[src/rtl/regs_pkg.sv]
// Shared definitions for the parametrised register bank: fixed register indices,
// write-mode and post-modify encodings, and small decode helpers.
package regs_pkg;

    localparam int REG_AX = 0;
    localparam int REG_CX = 1;
    localparam int REG_DX = 2;
    localparam int REG_BX = 3;
    localparam int REG_SP = 4;
    localparam int REG_BP = 5;
    localparam int REG_SI = 6;
    localparam int REG_DI = 7;

    typedef enum logic [1:0] {
        WM_FULL = 2'b00,
        WM_LO   = 2'b01,
        WM_HI   = 2'b10,
        WM_NONE = 2'b11
    } wr_mode_e;

    typedef enum logic [1:0] {
        PM_PUSH = 2'b00,
        PM_POP  = 2'b01,
        PM_STR  = 2'b10,
        PM_SI   = 2'b11
    } pm_op_e;

    function automatic logic pm_moves_sp(input logic [1:0] op);
        return (op == PM_PUSH) || (op == PM_POP);
    endfunction

    function automatic logic pm_moves_si(input logic [1:0] op);
        return (op == PM_STR) || (op == PM_SI);
    endfunction

    function automatic logic pm_moves_di(input logic [1:0] op);
        return (op == PM_STR);
    endfunction

endpackage

[src/rtl/banco_registros_p_if.sv]
// Request/response bundle between decode/control, the ALU/AGU and the register bank.
interface banco_registros_p_if #(
    parameter int DATA_W = 16,
    parameter int AW     = 3
);
    logic              wr_en;
    logic [AW-1:0]     wr_addr;
    logic [1:0]        wr_mode;
    logic              hi_src;
    logic [DATA_W-1:0] data_in;
    logic              pm_en;
    logic [1:0]        pm_op;
    logic              pm_byte;
    logic              dir;
    logic [AW-1:0]     rd_addr_a;
    logic [AW-1:0]     rd_addr_b;
    logic [DATA_W-1:0] rd_data_a;
    logic [DATA_W-1:0] rd_data_b;
    logic [DATA_W-1:0] sp;
    logic [DATA_W-1:0] si;
    logic [DATA_W-1:0] di;
    logic              wrap;

    modport master (
        output wr_en, wr_addr, wr_mode, hi_src, data_in,
        output pm_en, pm_op, pm_byte, dir,
        output rd_addr_a, rd_addr_b,
        input  rd_data_a, rd_data_b, sp, si, di, wrap
    );

    modport slave (
        input  wr_en, wr_addr, wr_mode, hi_src, data_in,
        input  pm_en, pm_op, pm_byte, dir,
        input  rd_addr_a, rd_addr_b,
        output rd_data_a, rd_data_b, sp, si, di, wrap
    );

endinterface

[src/rtl/regs_postmod.sv]
// Combinational next-value and boundary-crossing calculation for SP, SI and DI.
module regs_postmod
    import regs_pkg::*;
#(
    parameter int DATA_W = 16
) (
    input  logic              pm_en,
    input  logic [1:0]        pm_op,
    input  logic              pm_byte,
    input  logic              dir,
    input  logic [DATA_W-1:0] sp_cur,
    input  logic [DATA_W-1:0] si_cur,
    input  logic [DATA_W-1:0] di_cur,
    output logic [DATA_W-1:0] sp_nxt,
    output logic [DATA_W-1:0] si_nxt,
    output logic [DATA_W-1:0] di_nxt,
    output logic              sp_upd,
    output logic              si_upd,
    output logic              di_upd,
    output logic              sp_wrap,
    output logic              si_wrap,
    output logic              di_wrap
);

    localparam logic [DATA_W:0] WORD_STEP = (DATA_W + 1)'(DATA_W / 8);
    localparam logic [DATA_W:0] BYTE_STEP = (DATA_W + 1)'(1);

    logic [DATA_W:0] str_step_s;
    logic [DATA_W:0] sp_res_s;
    logic [DATA_W:0] si_res_s;
    logic [DATA_W:0] di_res_s;

    // The extra top bit is the carry on increment and the borrow on decrement.
    function automatic logic [DATA_W:0] step_ptr(input logic [DATA_W-1:0] cur,
                                                 input logic [DATA_W:0]   step,
                                                 input logic              down);
        logic [DATA_W:0] ext;
        ext = {1'b0, cur};
        if (down) begin
            return ext - step;
        end else begin
            return ext + step;
        end
    endfunction

    // Pointer arithmetic and per-pointer update enables.
    always_comb begin
        str_step_s = WORD_STEP;
        if (pm_byte) begin
            str_step_s = BYTE_STEP;
        end else begin
            str_step_s = WORD_STEP;
        end
        sp_res_s = step_ptr(sp_cur, WORD_STEP, pm_op == PM_PUSH);
        si_res_s = step_ptr(si_cur, str_step_s, dir);
        di_res_s = step_ptr(di_cur, str_step_s, dir);
        sp_upd   = pm_en && pm_moves_sp(pm_op);
        si_upd   = pm_en && pm_moves_si(pm_op);
        di_upd   = pm_en && pm_moves_di(pm_op);
    end

    assign sp_nxt  = sp_res_s[DATA_W-1:0];
    assign si_nxt  = si_res_s[DATA_W-1:0];
    assign di_nxt  = di_res_s[DATA_W-1:0];
    assign sp_wrap = sp_res_s[DATA_W];
    assign si_wrap = si_res_s[DATA_W];
    assign di_wrap = di_res_s[DATA_W];

endmodule

[src/rtl/banco_registros_p.sv]
// Parametrised GP/pointer register file: storage, byte-merge writes, SP/SI/DI
// post-modify with wrap detection, explicit-write priority and two read ports.
module banco_registros_p
    import regs_pkg::*;
#(
    parameter int DATA_W = 16,
    parameter int NREG   = 8,
    parameter int BYPASS = 1,
    parameter int AW     = $clog2(NREG)
) (
    input logic                clk,
    input logic                reset,
    banco_registros_p_if.slave bus
);

    logic [DATA_W-1:0] regs_q [NREG];
    logic [DATA_W-1:0] regs_d [NREG];
    logic              wrap_q;
    logic              wrap_d;

    logic              wr_valid_s;
    logic [DATA_W-1:0] wr_old_s;
    logic [DATA_W-1:0] wr_merged_s;
    logic              hit_sp_s;
    logic              hit_si_s;
    logic              hit_di_s;
    logic [DATA_W-1:0] sp_nxt_s;
    logic [DATA_W-1:0] si_nxt_s;
    logic [DATA_W-1:0] di_nxt_s;
    logic              sp_upd_s;
    logic              si_upd_s;
    logic              di_upd_s;
    logic              sp_wrap_s;
    logic              si_wrap_s;
    logic              di_wrap_s;
    logic [DATA_W-1:0] rd_a_s;
    logic [DATA_W-1:0] rd_b_s;

    function automatic logic [DATA_W-1:0] merge_word(input logic [DATA_W-1:0] old_v,
                                                     input logic [DATA_W-1:0] new_v,
                                                     input logic [1:0]        mode,
                                                     input logic              hi_sel);
        logic [DATA_W-1:0] res;
        logic [7:0]        hb;
        res = old_v;
        hb  = hi_sel ? new_v[15:8] : new_v[7:0];
        case (mode)
            WM_FULL: res = new_v;
            WM_LO:   res[7:0] = new_v[7:0];
            WM_HI:   res[15:8] = hb;
            default: res = old_v;
        endcase
        return res;
    endfunction

    regs_postmod #(
        .DATA_W (DATA_W)
    ) u_postmod (
        .pm_en   (bus.pm_en),
        .pm_op   (bus.pm_op),
        .pm_byte (bus.pm_byte),
        .dir     (bus.dir),
        .sp_cur  (regs_q[REG_SP]),
        .si_cur  (regs_q[REG_SI]),
        .di_cur  (regs_q[REG_DI]),
        .sp_nxt  (sp_nxt_s),
        .si_nxt  (si_nxt_s),
        .di_nxt  (di_nxt_s),
        .sp_upd  (sp_upd_s),
        .si_upd  (si_upd_s),
        .di_upd  (di_upd_s),
        .sp_wrap (sp_wrap_s),
        .si_wrap (si_wrap_s),
        .di_wrap (di_wrap_s)
    );

    // Decode the explicit write: validity, old contents and merged result.
    always_comb begin
        wr_valid_s = 1'b0;
        wr_old_s   = {DATA_W{1'b0}};
        if (bus.wr_en && (bus.wr_mode != WM_NONE) && (int'(bus.wr_addr) < NREG)) begin
            wr_valid_s = 1'b1;
            wr_old_s   = regs_q[bus.wr_addr];
        end else begin
            wr_valid_s = 1'b0;
            wr_old_s   = {DATA_W{1'b0}};
        end
        wr_merged_s = merge_word(wr_old_s, bus.data_in, bus.wr_mode, bus.hi_src);
        hit_sp_s    = wr_valid_s && (int'(bus.wr_addr) == REG_SP);
        hit_si_s    = wr_valid_s && (int'(bus.wr_addr) == REG_SI);
        hit_di_s    = wr_valid_s && (int'(bus.wr_addr) == REG_DI);
    end

    // Next register values: an explicit write overrides a same-register post-modify.
    always_comb begin
        regs_d = regs_q;
        for (int i = 0; i < NREG; i++) begin
            if (wr_valid_s && (int'(bus.wr_addr) == i)) begin
                regs_d[i] = wr_merged_s;
            end else if ((i == REG_SP) && sp_upd_s) begin
                regs_d[i] = sp_nxt_s;
            end else if ((i == REG_SI) && si_upd_s) begin
                regs_d[i] = si_nxt_s;
            end else if ((i == REG_DI) && di_upd_s) begin
                regs_d[i] = di_nxt_s;
            end else begin
                regs_d[i] = regs_q[i];
            end
        end
        wrap_d = (sp_upd_s && sp_wrap_s && !hit_sp_s) ||
                 (si_upd_s && si_wrap_s && !hit_si_s) ||
                 (di_upd_s && di_wrap_s && !hit_di_s);
    end

    // Read muxes; only the explicit write is forwarded, never post-modify results.
    always_comb begin
        rd_a_s = {DATA_W{1'b0}};
        rd_b_s = {DATA_W{1'b0}};
        if ((BYPASS != 0) && wr_valid_s && (bus.rd_addr_a == bus.wr_addr)) begin
            rd_a_s = wr_merged_s;
        end else if (int'(bus.rd_addr_a) < NREG) begin
            rd_a_s = regs_q[bus.rd_addr_a];
        end else begin
            rd_a_s = {DATA_W{1'b0}};
        end
        if ((BYPASS != 0) && wr_valid_s && (bus.rd_addr_b == bus.wr_addr)) begin
            rd_b_s = wr_merged_s;
        end else if (int'(bus.rd_addr_b) < NREG) begin
            rd_b_s = regs_q[bus.rd_addr_b];
        end else begin
            rd_b_s = {DATA_W{1'b0}};
        end
    end

    // Storage and wrap pulse; reset discards any request in the same cycle.
    always_ff @(posedge clk) begin
        if (reset) begin
            for (int i = 0; i < NREG; i++) begin
                regs_q[i] <= {DATA_W{1'b0}};
            end
            wrap_q <= 1'b0;
        end else begin
            regs_q <= regs_d;
            wrap_q <= wrap_d;
        end
    end

    assign bus.rd_data_a = rd_a_s;
    assign bus.rd_data_b = rd_b_s;
    assign bus.sp        = regs_q[REG_SP];
    assign bus.si        = regs_q[REG_SI];
    assign bus.di        = regs_q[REG_DI];
    assign bus.wrap      = wrap_q;

endmodule

[src/flat_wrapper.sv]
// flat-port wrapper written by rule: the top's interface ports become plain ports
module banco_registros_p_flat import regs_pkg::*;
#(
    parameter int DATA_W = 16,
    parameter int NREG   = 8,
    parameter int BYPASS = 1,
    parameter int AW     = $clog2(NREG)
)
  (clk, reset, bus_wr_en, bus_wr_addr, bus_wr_mode, bus_hi_src, bus_data_in, bus_pm_en, bus_pm_op, bus_pm_byte, bus_dir, bus_rd_addr_a, bus_rd_addr_b, bus_rd_data_a, bus_rd_data_b, bus_sp, bus_si, bus_di, bus_wrap);
  banco_registros_p_if #(.DATA_W(DATA_W), .AW(AW)) bus_i ();
  input logic clk;
  input logic reset;
  input wire logic [$bits(bus_i.wr_en)-1:0] bus_wr_en;
  input wire logic [$bits(bus_i.wr_addr)-1:0] bus_wr_addr;
  input wire logic [$bits(bus_i.wr_mode)-1:0] bus_wr_mode;
  input wire logic [$bits(bus_i.hi_src)-1:0] bus_hi_src;
  input wire logic [$bits(bus_i.data_in)-1:0] bus_data_in;
  input wire logic [$bits(bus_i.pm_en)-1:0] bus_pm_en;
  input wire logic [$bits(bus_i.pm_op)-1:0] bus_pm_op;
  input wire logic [$bits(bus_i.pm_byte)-1:0] bus_pm_byte;
  input wire logic [$bits(bus_i.dir)-1:0] bus_dir;
  input wire logic [$bits(bus_i.rd_addr_a)-1:0] bus_rd_addr_a;
  input wire logic [$bits(bus_i.rd_addr_b)-1:0] bus_rd_addr_b;
  output wire logic [$bits(bus_i.rd_data_a)-1:0] bus_rd_data_a;
  output wire logic [$bits(bus_i.rd_data_b)-1:0] bus_rd_data_b;
  output wire logic [$bits(bus_i.sp)-1:0] bus_sp;
  output wire logic [$bits(bus_i.si)-1:0] bus_si;
  output wire logic [$bits(bus_i.di)-1:0] bus_di;
  output wire logic [$bits(bus_i.wrap)-1:0] bus_wrap;
  assign bus_i.wr_en = bus_wr_en;
  assign bus_i.wr_addr = bus_wr_addr;
  assign bus_i.wr_mode = bus_wr_mode;
  assign bus_i.hi_src = bus_hi_src;
  assign bus_i.data_in = bus_data_in;
  assign bus_i.pm_en = bus_pm_en;
  assign bus_i.pm_op = bus_pm_op;
  assign bus_i.pm_byte = bus_pm_byte;
  assign bus_i.dir = bus_dir;
  assign bus_i.rd_addr_a = bus_rd_addr_a;
  assign bus_i.rd_addr_b = bus_rd_addr_b;
  assign bus_rd_data_a = bus_i.rd_data_a;
  assign bus_rd_data_b = bus_i.rd_data_b;
  assign bus_sp = bus_i.sp;
  assign bus_si = bus_i.si;
  assign bus_di = bus_i.di;
  assign bus_wrap = bus_i.wrap;
  banco_registros_p #(.DATA_W(DATA_W), .NREG(NREG), .BYPASS(BYPASS), .AW(AW)) u_core (.clk(clk), .reset(reset), .bus(bus_i));
endmodule
[config.mk]
export PLATFORM = ihp-sg13g2
export DESIGN_NAME = banco_registros_p_flat
export DESIGN_NICKNAME = d
export VERILOG_FILES = /design/src/rtl/regs_pkg.sv /design/src/rtl/banco_registros_p_if.sv /design/src/rtl/regs_postmod.sv /design/src/rtl/banco_registros_p.sv /design/src/flat_wrapper.sv
export SDC_FILE = /design/constraint.sdc
export NUM_CORES = 1
export LEC_CHECK = 0
export BUFFER_PORTS_ARGS = -buffer_cell sg13g2_buf_4
export CAP_MARGIN = 20
export CORE_ASPECT_RATIO = 1.2
export CORE_MARGIN = 24
export CORE_UTILIZATION = 65
export CTS_CLUSTER_SIZE = 8
export DETAILED_ROUTE_END_ITERATION = 12
export PLACE_DENSITY = 0.87
export SETUP_SLACK_MARGIN = 0.5
export SYNTH_ARGS = -nofsm -noshare
export SYNTH_HDL_FRONTEND = slang
export SYNTH_SLANG_ARGS = --single-unit
[constraint.sdc]
create_clock -name clk -period 3.9 [get_ports clk]
set_input_delay 0.195 -clock clk [delete_from_list [all_inputs] [get_ports clk]]
set_output_delay 0.195 -clock clk [all_outputs]
set_load 0.01 [all_outputs]
==> metrics.txt, run 1 <==
worst flop-to-flop path endpoint=u_core.bus.di[15]; DR WL/cell=roughly 39 µm; Worst Skew=0.01621 ns; IO Count=117; Synth area leaders=dfrbpq_1, mux4_1, o21ai_1, a21oi_1, buf_1; PnR Total Power=~4.4 mW; tap cells=0; mapped cell area=0.02007 mm²; fraction of layout cells with a size suffix above 1=a little under an eighth; outcome=complete, but fails checks; failing checks=fanout limit; post-synthesis register bit count=between 100 and 150; DRT iter0 DRCs=1431; Port Buffer Count=~120; Final HPWL DP=about 42000 µm; Reg clk slew, reported paths=0.02 ns; die area=0.05013 mm²; Setup WS post-layout=~1.5 ns; final hold violation count=0; vias post-DR=~12000; Leak=between 600 and 700 nW; Yosys cell types=35; DIE WIDTH=between 200 and 250 µm; Switching Fraction=22.09%; Setup Slack @ Placement=1.691 ns; Clock Power Share=40.8%; internal power=3.396 mW; P_sw=roughly 960 µW; Critical Path AT=2.23 ns; Final period util=between 60% and 70%; worst-margin pin slew=0.5137 ns; core footprint=between 0.03 and 0.04 mm²; Rows=50; worst reg-to-reg path cell count=7; pin count of the biggest net entering global routing=17; clock sink count=approximately 130; Routed WL=59140 µm; Root Driver=buf_8; first-pass GRT wire length=86740 µm; Cell Pwr Density=185.2 mW/mm²; Worst R2R Setup Slack=1.97 ns; CTS Buf Count=49; HP Class=in -> reg; Starting Density=between 60% and 70%; setup violators final=0; Critical R2R Launch=u_core.bus.di[3]; top cells by count, synth=buf_1, nor2_1, o21ai_1, dfrbpq_1, a21oi_1; DR DRC count=0; top routing layer used=Metal5; sequential share of the synthesized area=31.48%; worst relative slew slack=79.51%; RD Place Congestion=0.6063; Die Ht=240.5 µm; max-fanout violation count=1; post-CTS setup buffers=0; max-cap violation count=0; grt ovf=0; Metal2 WL=around 25000 µm; clock latency on the worst-skew pair=between 0.3 and 0.4 ns; H-tree depth=5; vias in the first global route=11060; CP startpoint kind=input pin; Comb pwr share=15.0%; Worst setup EP type=output pin; Req. time, crit path=3.70 ns; synthesis-to-layout area growth=17.26%; Metal4 wire len=8843 µm; maximum VDD drop=0.002250 V; Layout Nets=around 1600; fin util=77.68%; Setup Crit Path Kind=in -> out; synthesized area per cell=~16 µm²; top_reg_cell synth=dfrbpq_1; setup_tns=0 ns; Hold Path Cell Cnt=3; peak fanout along the critical path=8; initial antenna violation count=0; vias per cell=7.806; fmax=413.1 MHz; # diodes=0; Detail Route Antenna Nets=0; Yosys Warn Count=1; CTS tree=built; hold_sp=bus_data_in[0]; worst hold endpoint=u_core.bus.si[0]; Synth area leader=dfrbpq_1; Tmin final=2.421 ns; clk buf depth=3; Reg power frac=44.2%; cell count after synthesis=1288; Overall Global Routing Usage=15.39%; share of the synthesized area in the top cell type=31.48%; area post-placement=0.02201 mm²; fin area=0.02354 mm²; DRT Pass-1 Iters=5; max-slew violations=0; routed wl Metal3=24600 µm; RSZ-0062 raised after global routing=false
[cell families after synthesis]
family / share of synthesized area [%]
mux: 21.93
simple gates: 20.20
compound gates: 14.06
buf+inv: 9.537
xor+xnor: 2.748
flops: 31.48
other cells: 0.03616
[repair_timing]
action,CTS,global route
hold buffers,1,0
gates resized for setup,0,0
hold endpoints to repair,1,0
[metal layers]
| layer | GRT usage, % | up-vias |
|---|---|---|
| Metal5 | 0 | - |
| Metal4 | 4.223 | 50 |
| Metal3 | 22.36 | 1188 |
| Metal2 | 36.78 | 5543 |
| Metal1 | - | 5107 |
[cells in the final DEF, fill, tap and decap left out]
cell type      count
buf_4            116
nor3_2             2
buf_1            157
nand3_1           26
mux4_1            96
dlygate4sd3_1      1
nor4_1            17
a21oi_1          120
nand3b_1           8
and4_1             5
and3_1            16
inv_1             17
buf_16            16
nor4_2             8
nand4_1           21
or3_1              9
tiehi            129
o21ai_1          140
nand2_1           68
inv_2              2
buf_8             33
nand2b_1          17
nor2_1           148
nor2b_1           31
and2_1            16
xor2_1            14
or2_1              6
nor3_1            42
a221oi_1           3
xnor2_1           24
nor2_2             2
or4_1              7
mux2_1            41
a21o_1            16
dfrbpq_1         129
a22oi_1           20
[critical path, cell delays in order]
cell and delay (ns):
buf_4 0.11, buf_1 0.20, buf_1 0.28, buf_1 0.35
mux4_1 0.25, mux2_1 0.10, nand2_1 0.07, o21ai_1 0.09
buf_1 0.25, nand2_1 0.11, o21ai_1 0.08, buf_4 0.14
[stage by stage]
| step | std cells | hold slack, ns |
|---|---|---|
| 2_1_floorplan | 1416 | 0.3089 |
| 3_3_place_gp | 1472 | 0.3411 |
| 3_5_place_dp | 1472 | 0.3451 |
| 4_1_cts | 1523 | 0.1489 |
| 5_1_grt | 1523 | 0.1232 |
| 6_report | 1523 | 0.1557 |
[cell type report]
type | instances | area (µm²)
repair buffers | 274 | 2840
inverters | 18 | 101.6
flip-flops and latches | 129 | 6320
multi-input cells | 923 | 11830
clock buffers | 49 | 1504
tie cells | 129 | 936.2
clock inverters | 1 | 5.443
fillers | 1118 | 6762
[worst max path at each step]
stage                     startpoint                end  slack [ns]  depth (start not counted)
global placement    bus_rd_addr_a[0]   bus_rd_data_a[8]        1.76                          8
floorplan             bus_wr_addr[0]   bus_rd_data_b[1]        2.44                          8
CTS                   bus_wr_addr[1]  bus_rd_data_a[13]        1.57                         12
detailed placement    bus_wr_addr[1]  bus_rd_data_a[11]        1.69                         12
global route          bus_wr_addr[1]  bus_rd_data_a[13]        1.45                         12
finish                bus_wr_addr[1]  bus_rd_data_a[13]        1.48                         12
[flip-flops by register name, summed over array words and instances (netlist names)]
| name | cells |
|---|---|
| u_core.bus.di | 16 |
| u_core.bus.si | 16 |
| u_core.bus.wrap | 1 |
| u_core.regs_q | 80 |
| u_core.bus.sp | 16 |
[power groups by stage]
stage / sequential (mW) / clock (mW) / combinational (mW)
final: 1.93 / 1.78 / 0.654
after CTS: 1.92 / 1.76 / 0.635
after global placement: 1.93 / 0 / 0.603
after global routing: 1.93 / 1.83 / 0.689
after floorplan: 1.89 / 0 / 0.471
after detailed placement: 1.94 / 0 / 0.619
No activity file was read; power rests on OpenSTA's default activity.
==> inputs of run 2 (changes only) <==
--- a/config.mk
+++ b/config.mk
@@ -5,14 +5,15 @@
 export SDC_FILE = /design/constraint.sdc
 export NUM_CORES = 1
 export LEC_CHECK = 0
+export ABC_AREA = 1
 export BUFFER_PORTS_ARGS = -buffer_cell sg13g2_buf_4
 export CAP_MARGIN = 20
 export CORE_ASPECT_RATIO = 1.2
 export CORE_MARGIN = 24
-export CORE_UTILIZATION = 65
+export CORE_UTILIZATION = 56
 export CTS_CLUSTER_SIZE = 8
 export DETAILED_ROUTE_END_ITERATION = 12
-export PLACE_DENSITY = 0.87
+export PLACE_DENSITY = 0.8
 export SETUP_SLACK_MARGIN = 0.5
 export SYNTH_ARGS = -nofsm -noshare
 export SYNTH_HDL_FRONTEND = slang
==> constraint.sdc (replaced) <==
create_clock -name clk -period 2 [get_ports clk]
set_input_delay 0.1 -clock clk [delete_from_list [all_inputs] [get_ports clk]]
set_output_delay 0.1 -clock clk [all_outputs]
set_load 0.01 [all_outputs]
==> metrics.txt, run 2 <==
DR WL/cell=30.90 µm (-20%); Reg power frac=43.0% (-1.2 points); CP startpoint=u_core.bus.di[1]; fin util=76.32% (-1.4 points); DR DRC count=0 (unchanged); HP Class=in -> reg; Synth area leader=dfrbpq_1; max-fanout violation count=1 (unchanged); top_reg_cell synth=dfrbpq_1; failing checks=fanout limit; Routed WL=66750 µm (+13%); routed wl Metal3=28260 µm (+15%); H-tree depth=5 (unchanged); die area=0.05569 mm² (+11%); RSZ-0062 raised after global routing=true; Cell Pwr Density=332.2 mW/mm² (+79%); initial antenna violation count=0 (unchanged); Req. time, crit path=2.23 ns (-1.47 ns); CTS tree=built; sequential share of the synthesized area=31.99% (+0.51 points); setup violators final=0 (unchanged); maximum VDD drop=0.007875 V (+250%); Worst Skew=0.007254 ns (-0.008960 ns); worst-margin pin slew=0.4534 ns (-0.06033 ns); Yosys Warn Count=1 (unchanged); worst relative slew slack=81.92% (+2.4 points); Yosys cell types=32 (-8.6%); Detail Route Antenna Nets=0 (unchanged); clock sink count=129 (unchanged); mapped cell area=0.01976 mm² (-1.6%); DRT Pass-1 Iters=5 (unchanged); synthesized area per cell=12.05 µm² (-23%); outcome=complete, but fails checks; fraction of layout cells with a size suffix above 1=20.28% (+8.5 points); CTS Buf Count=49 (unchanged); Worst setup EP type=flip-flop; grt ovf=0 (unchanged); Metal2 WL=28530 µm (+12%); IO Count=117 (unchanged); Clock Power Share=39.4% (-1.4 points); vias in the first global route=13060 (+18%); setup_tns=0 ns (unchanged); Critical R2R Launch=u_core.bus.di[1]; Critical Path AT=2.11 ns (-0.12 ns); hold_sp=reset; vias post-DR=14950 (+26%); Die Ht=253.8 µm (+5.5%); worst hold margin=0.05121 ns (-0.1045 ns); DIE WIDTH=219.5 µm (+5.3%); DRT iter0 DRCs=1760 (+23%); Port Buffer Count=116 (unchanged); Layout Nets=2197 (+41%); max-cap violation count=0 (unchanged); max-slew violations=0 (unchanged); most frequent cells in the layout=buf_1, o21ai_1, a21oi_1; most common cell in the synthesized netlist=a21oi_1; core footprint=0.03433 mm² (+13%); tap cells=0 (unchanged); fin area=0.02620 mm² (+11%); Comb pwr share=17.6% (+2.6 points); peak fanout along the critical path=4 (-4); max FFs per register=80 (unchanged); # diodes=0 (unchanged); top routing layer used=Metal5; vias per cell=6.923 (-11%); CP startpoint kind=flip-flop; P_sw=2.090 mW (+120%); Leak=717.9 nW (+17%); Starting Density=57.54% (-8.7 points); share of the synthesized area in the top cell type=31.99% (+0.51 points); Largest Register=u_core.regs_q; Synth area leaders=dfrbpq_1, a21oi_1, o21ai_1, nand3_1, buf_1; internal power=6.614 mW (+95%); cell count after synthesis=1639 (+27%); area post-placement=0.02246 mm² (+2.0%); pin count of the biggest net entering global routing=17 (unchanged); Overall Global Routing Usage=14.56% (-0.83 points); post-synthesis register bit count=129 (unchanged); Final HPWL DP=46510 µm (+12%); Final period util=93.53%; Tmin final=1.871 ns; clock latency on the worst-skew pair=0.37 ns (about the same); fmax=534.6 MHz; Root Driver=buf_8; Metal4 wire len=9384 µm (+6.1%); clk buf depth=3 (unchanged); Setup Crit Path Kind=reg -> reg; final hold violation count=0 (unchanged); synthesis-to-layout area growth=32.63%; Rows=53 (+6.0%); Reg clk slew, reported paths=0.02 ns (about the same); top cells by count, synth=a21oi_1, o21ai_1, buf_1, nand3_1, inv_1; Switching Fraction=24.01% (+1.9 points); most common cell after layout, fill and taps aside=buf_1; first-pass GRT wire length=92960 µm (+7.2%); RD Place Congestion=0.5632 (-7.1%)
## run 2: cell count changes in the layout (fill, tap and decap cells not counted), sizes merged, moves of 40 or more
cell	delta
o21ai	+166
nor3	-40
a22oi	+44
nand3	+119
inv	+118
nor2	-79
a21oi	+202
nand2	+71
buf	+274
mux2	-40
mux4	-96
## run 2: area by class of cell
cell class | count | area (µm²)
Multi-Input combinational cell | 1168 | 11310
Clock inverter | 1 | 5.443
Clock buffer | 49 | 1504
Tie cell | 129 | 936.2
Inverter | 136 | 812.9
Fill cell | 1484 | 8129
Sequential cell | 129 | 6416
Timing Repair Buffer | 548 | 5216
## run 2: repair_timing
action                                  4_1_cts  5_1_grt
hold buffers                                  1        0
gates resized for setup                     117       88
pin swaps                                    56       76
endpoints found under the hold margin         2        0
endpoints found under the setup margin       52       65
setup buffers                               124       82
## run 2: routing by layer
metal | track usage [%] | up-vias
Metal1 | - | 6674
Metal5 | 0.1442 | -
Metal4 | 1.816 | 69
Metal3 | 22.63 | 1444
Metal2 | 35.08 | 6767
## run 2: through the flow
stage / power, mW / std cells / setup slack (ns)
final: 8.705 / 2160 / 0.1293
after detailed placement: 4.994 / 1903 / 0.1296
after global placement: 4.967 / 1903 / 0.1819
after floorplan: 4.504 / 1767 / 0.4544
after global routing: 8.938 / 2160 / 0.04731
after CTS: 8.489 / 2078 / 0.3918
## run 2: critical path, stage by stage, from the launching register on
cell and delay, ns:
dfrbpq_2 0.21, inv_4 0.04, nor2_2 0.08, a21oi_2 0.06, nor2_2 0.09, nand2b_2 0.07
nand2_2 0.04, nand3_1 0.09, nand2_2 0.05, nand3_1 0.09, nand2_2 0.06, nand3_1 0.13
nand2_2 0.07, buf_1 0.08, buf_2 0.08, buf_1 0.07, buf_1 0.07, buf_1 0.08
buf_1 0.08, nand2_1 0.05, nand3_1 0.05, a21oi_1 0.10
## run 2: worst paths after layout
kind	end	slack [ns]	cells past startpoint
worst max-delay path	u_core.bus.di[10]	0.13	21
worst min register to register	u_core.regs_q[99]	0.36	2
worst min-delay path	u_core.bus.si[1]	0.05	3
worst max register to register	u_core.bus.di[10]	0.13	21
## run 2: power by group through the flow
stage	Combinational [mW]	Sequential (mW)	Clock, mW
final	1.53	3.74	3.43
after global routing	1.64	3.75	3.55
after CTS	1.37	3.74	3.39
after detailed placement	1.24	3.76	0
after global placement	1.21	3.76	0
after floorplan	0.809	3.69	0
## run 2: logic make-up after synthesis
group | count (synthesis) | synth area share, %
compound gates | 718 | 34.46
simple gates | 396 | 17.36
buf+inv | 341 | 12.16
flops | 129 | 31.99
xor+xnor | 53 | 3.895
mux | 1 | 0.09186
other cells | 1 | 0.03674
==> inputs of run 3 (changes only) <==
--- a/config.mk
+++ b/config.mk
@@ -14,6 +14,7 @@
 export CTS_CLUSTER_SIZE = 8
 export DETAILED_ROUTE_END_ITERATION = 12
 export PLACE_DENSITY = 0.8
+export RECOVER_POWER = 25
 export SETUP_SLACK_MARGIN = 0.5
 export SYNTH_ARGS = -nofsm -noshare
 export SYNTH_HDL_FRONTEND = slang
==> metrics.txt, run 3 (same netlist as run 2, synthesis figures left out) <==
outcome=complete, but fails checks; failing checks=fanout limit; DRT iter0 DRCs=1828 (+3.9%); DIE WIDTH=219.5 µm (unchanged); Cell Pwr Density=333.3 mW/mm² (+0.33%); Tmin final=1.883 ns (+0.01240 ns); CTS tree=built; Req. time, crit path=2.24 ns (about the same); first-pass GRT wire length=92960 µm (unchanged); final hold violation count=0 (unchanged); CTS Buf Count=49 (unchanged); worst path cell trace=inv_4 -> nor2_2 -> a21oi_2 -> nor2_2 -> nand2b_2 -> nand2_2 -> nand3_1 -> nand2_2 -> nand3_1 -> nand2_2 -> nand3_1 -> nand2_2 -> buf_1 -> buf_2 -> buf_1 -> buf_1 -> buf_1 -> buf_1 -> nand2_1 -> nand3_1 -> a21oi_1; Layout Nets=2197 (unchanged); Port Buffer Count=116 (unchanged); vias in the first global route=13060 (unchanged); Worst Skew=0.006908 ns (-0.0003455 ns); IO Count=117 (unchanged); pin count of the biggest net entering global routing=17 (unchanged); fraction of layout cells with a size suffix above 1=17.92% (-2.4 points); fin util=75.79% (-0.53 points); fmax=531.0 MHz (-0.66%); Overall Global Routing Usage=14.56% (unchanged); family with the most delay on the worst path=simple AND/OR/NAND/NOR gates; slowest cell on the critical path=dfrbpq_2; Rows=53 (unchanged); maximum VDD drop=0.007856 V (-0.24%); Largest Register=u_core.regs_q; most frequent cells in the layout=buf_1, o21ai_1, a21oi_1; setup_tns=0 ns (unchanged); routed wl Metal3=28180 µm (-0.31%); vias post-DR=14890 (-0.45%); setup violators final=0 (unchanged); CP startpoint kind=flip-flop; Die Ht=253.8 µm (unchanged); peak fanout along the critical path=4 (unchanged); worst-margin pin slew=0.4294 ns (-0.02393 ns); Final HPWL DP=46510 µm (unchanged); Root Driver=buf_8; post-route insts no fill=2160 (unchanged); clock sink count=129 (unchanged); H-tree depth=5 (unchanged); Metal2 WL=28380 µm (-0.54%); placed cells=1903 (unchanged); RD Place Congestion=0.5632 (unchanged); Reg clk slew, reported paths=0.03 ns (about the same); synthesis-to-layout area growth=31.70%; Worst setup EP type=flip-flop; initial antenna violation count=0 (unchanged); Detail Route Antenna Nets=0 (unchanged); max-cap violation count=0 (unchanged); PnR Total Power=8.673 mW (-0.37%); clk buf depth=3 (unchanged); RSZ-0062 raised after global routing=true; Critical Path AT=2.12 ns (about the same); tap cells=0 (unchanged); grt ovf=0 (unchanged); max-slew violations=0 (unchanged); max-fanout violation count=1 (unchanged); # diodes=0 (unchanged); HP Class=in -> reg; most common cell after layout, fill and taps aside=buf_1; clock latency on the worst-skew pair=0.37 ns (about the same); Metal4 wire len=9411 µm (+0.29%); DRT Pass-1 Iters=5 (unchanged); DR DRC count=0 (unchanged); fin area=0.02602 mm² (-0.70%); Setup Crit Path Kind=reg -> reg; Starting Density=57.54% (unchanged); core footprint=0.03433 mm² (unchanged); cell mode on critical path=buf_1; Leak=717.2 nW (about the same); max FFs per register=80 (unchanged); CP peak stage delay=0.21 ns (about the same); Final period util=94.15% (+0.62 points); die area=0.05569 mm² (unchanged); Routed WL=66640 µm (-0.15%); worst relative slew slack=82.87% (+0.95 points); vias per cell=6.892 (-0.45%); DR WL/cell=30.85 µm (-0.15%); area post-placement=0.02246 mm² (unchanged); CP bufs+invs=7 (unchanged)
[run 3: cell types whose count changed in the layout (fill, tap and decap cells not counted), sizes merged]
cell         delta
buf             -5
dlygate4sd2     +5
[run 3: layer usage]
layer   track usage, %  part of all wire, %  up-vias
Metal2           35.08                   43     6738
Metal1               -                    -     6668
Metal3           22.63                   42     1403
Metal5          0.1442                  1.0        -
Metal4           1.816                   14       78
[run 3: where the power goes]
group	internal, mW	switching [mW]
clock network	2.37	1.05
registers	3.64	0.0978
logic	0.583	0.932
[run 3: path summary, 6_finish.rpt]
kind,slack [ns],end,cells after the start,startpoint
min reg2reg,0.36,u_core.regs_q[75],2,u_core.regs_q[75]
min,0.04,u_core.bus.si[1],3,reset
max reg2reg,0.12,u_core.bus.di[10],21,u_core.bus.di[1]
max,0.12,u_core.bus.di[10],21,u_core.bus.di[1]
[run 3: layout make-up]
class	instances	area (µm²)
Timing Repair Buffer	548	5080
Clock inverter	1	5.443
Inverter	136	812.9
Clock buffer	49	1504
Fill cell	1523	8312
Sequential cell	129	6376
Tie cell	129	936.2
Multi-Input combinational cell	1168	11300
[run 3: timing repair]
action | 4_1_cts | 5_1_grt
pin swaps | 56 | 76
resized for setup | 117 | 88
setup endpoints to repair | 52 | 65
setup buffers | 124 | 82
hold endpoints to repair | 2 | 0
hold buffers | 1 | 0
[run 3: metrics by stage]
step	hold WS, ns	worst slack, ns
2_1_floorplan	0.2673	0.4544
3_5_place_dp	0.2486	0.1296
6_report	0.04300	0.1169
3_3_place_gp	0.2469	0.1819
5_1_grt	0.01637	0.04687
4_1_cts	0.006183	0.3918
[run 3: worst min-delay path, cell delays in order]
cell     delay [ns]
buf_4          0.08
buf_1          0.14
a21oi_1        0.06
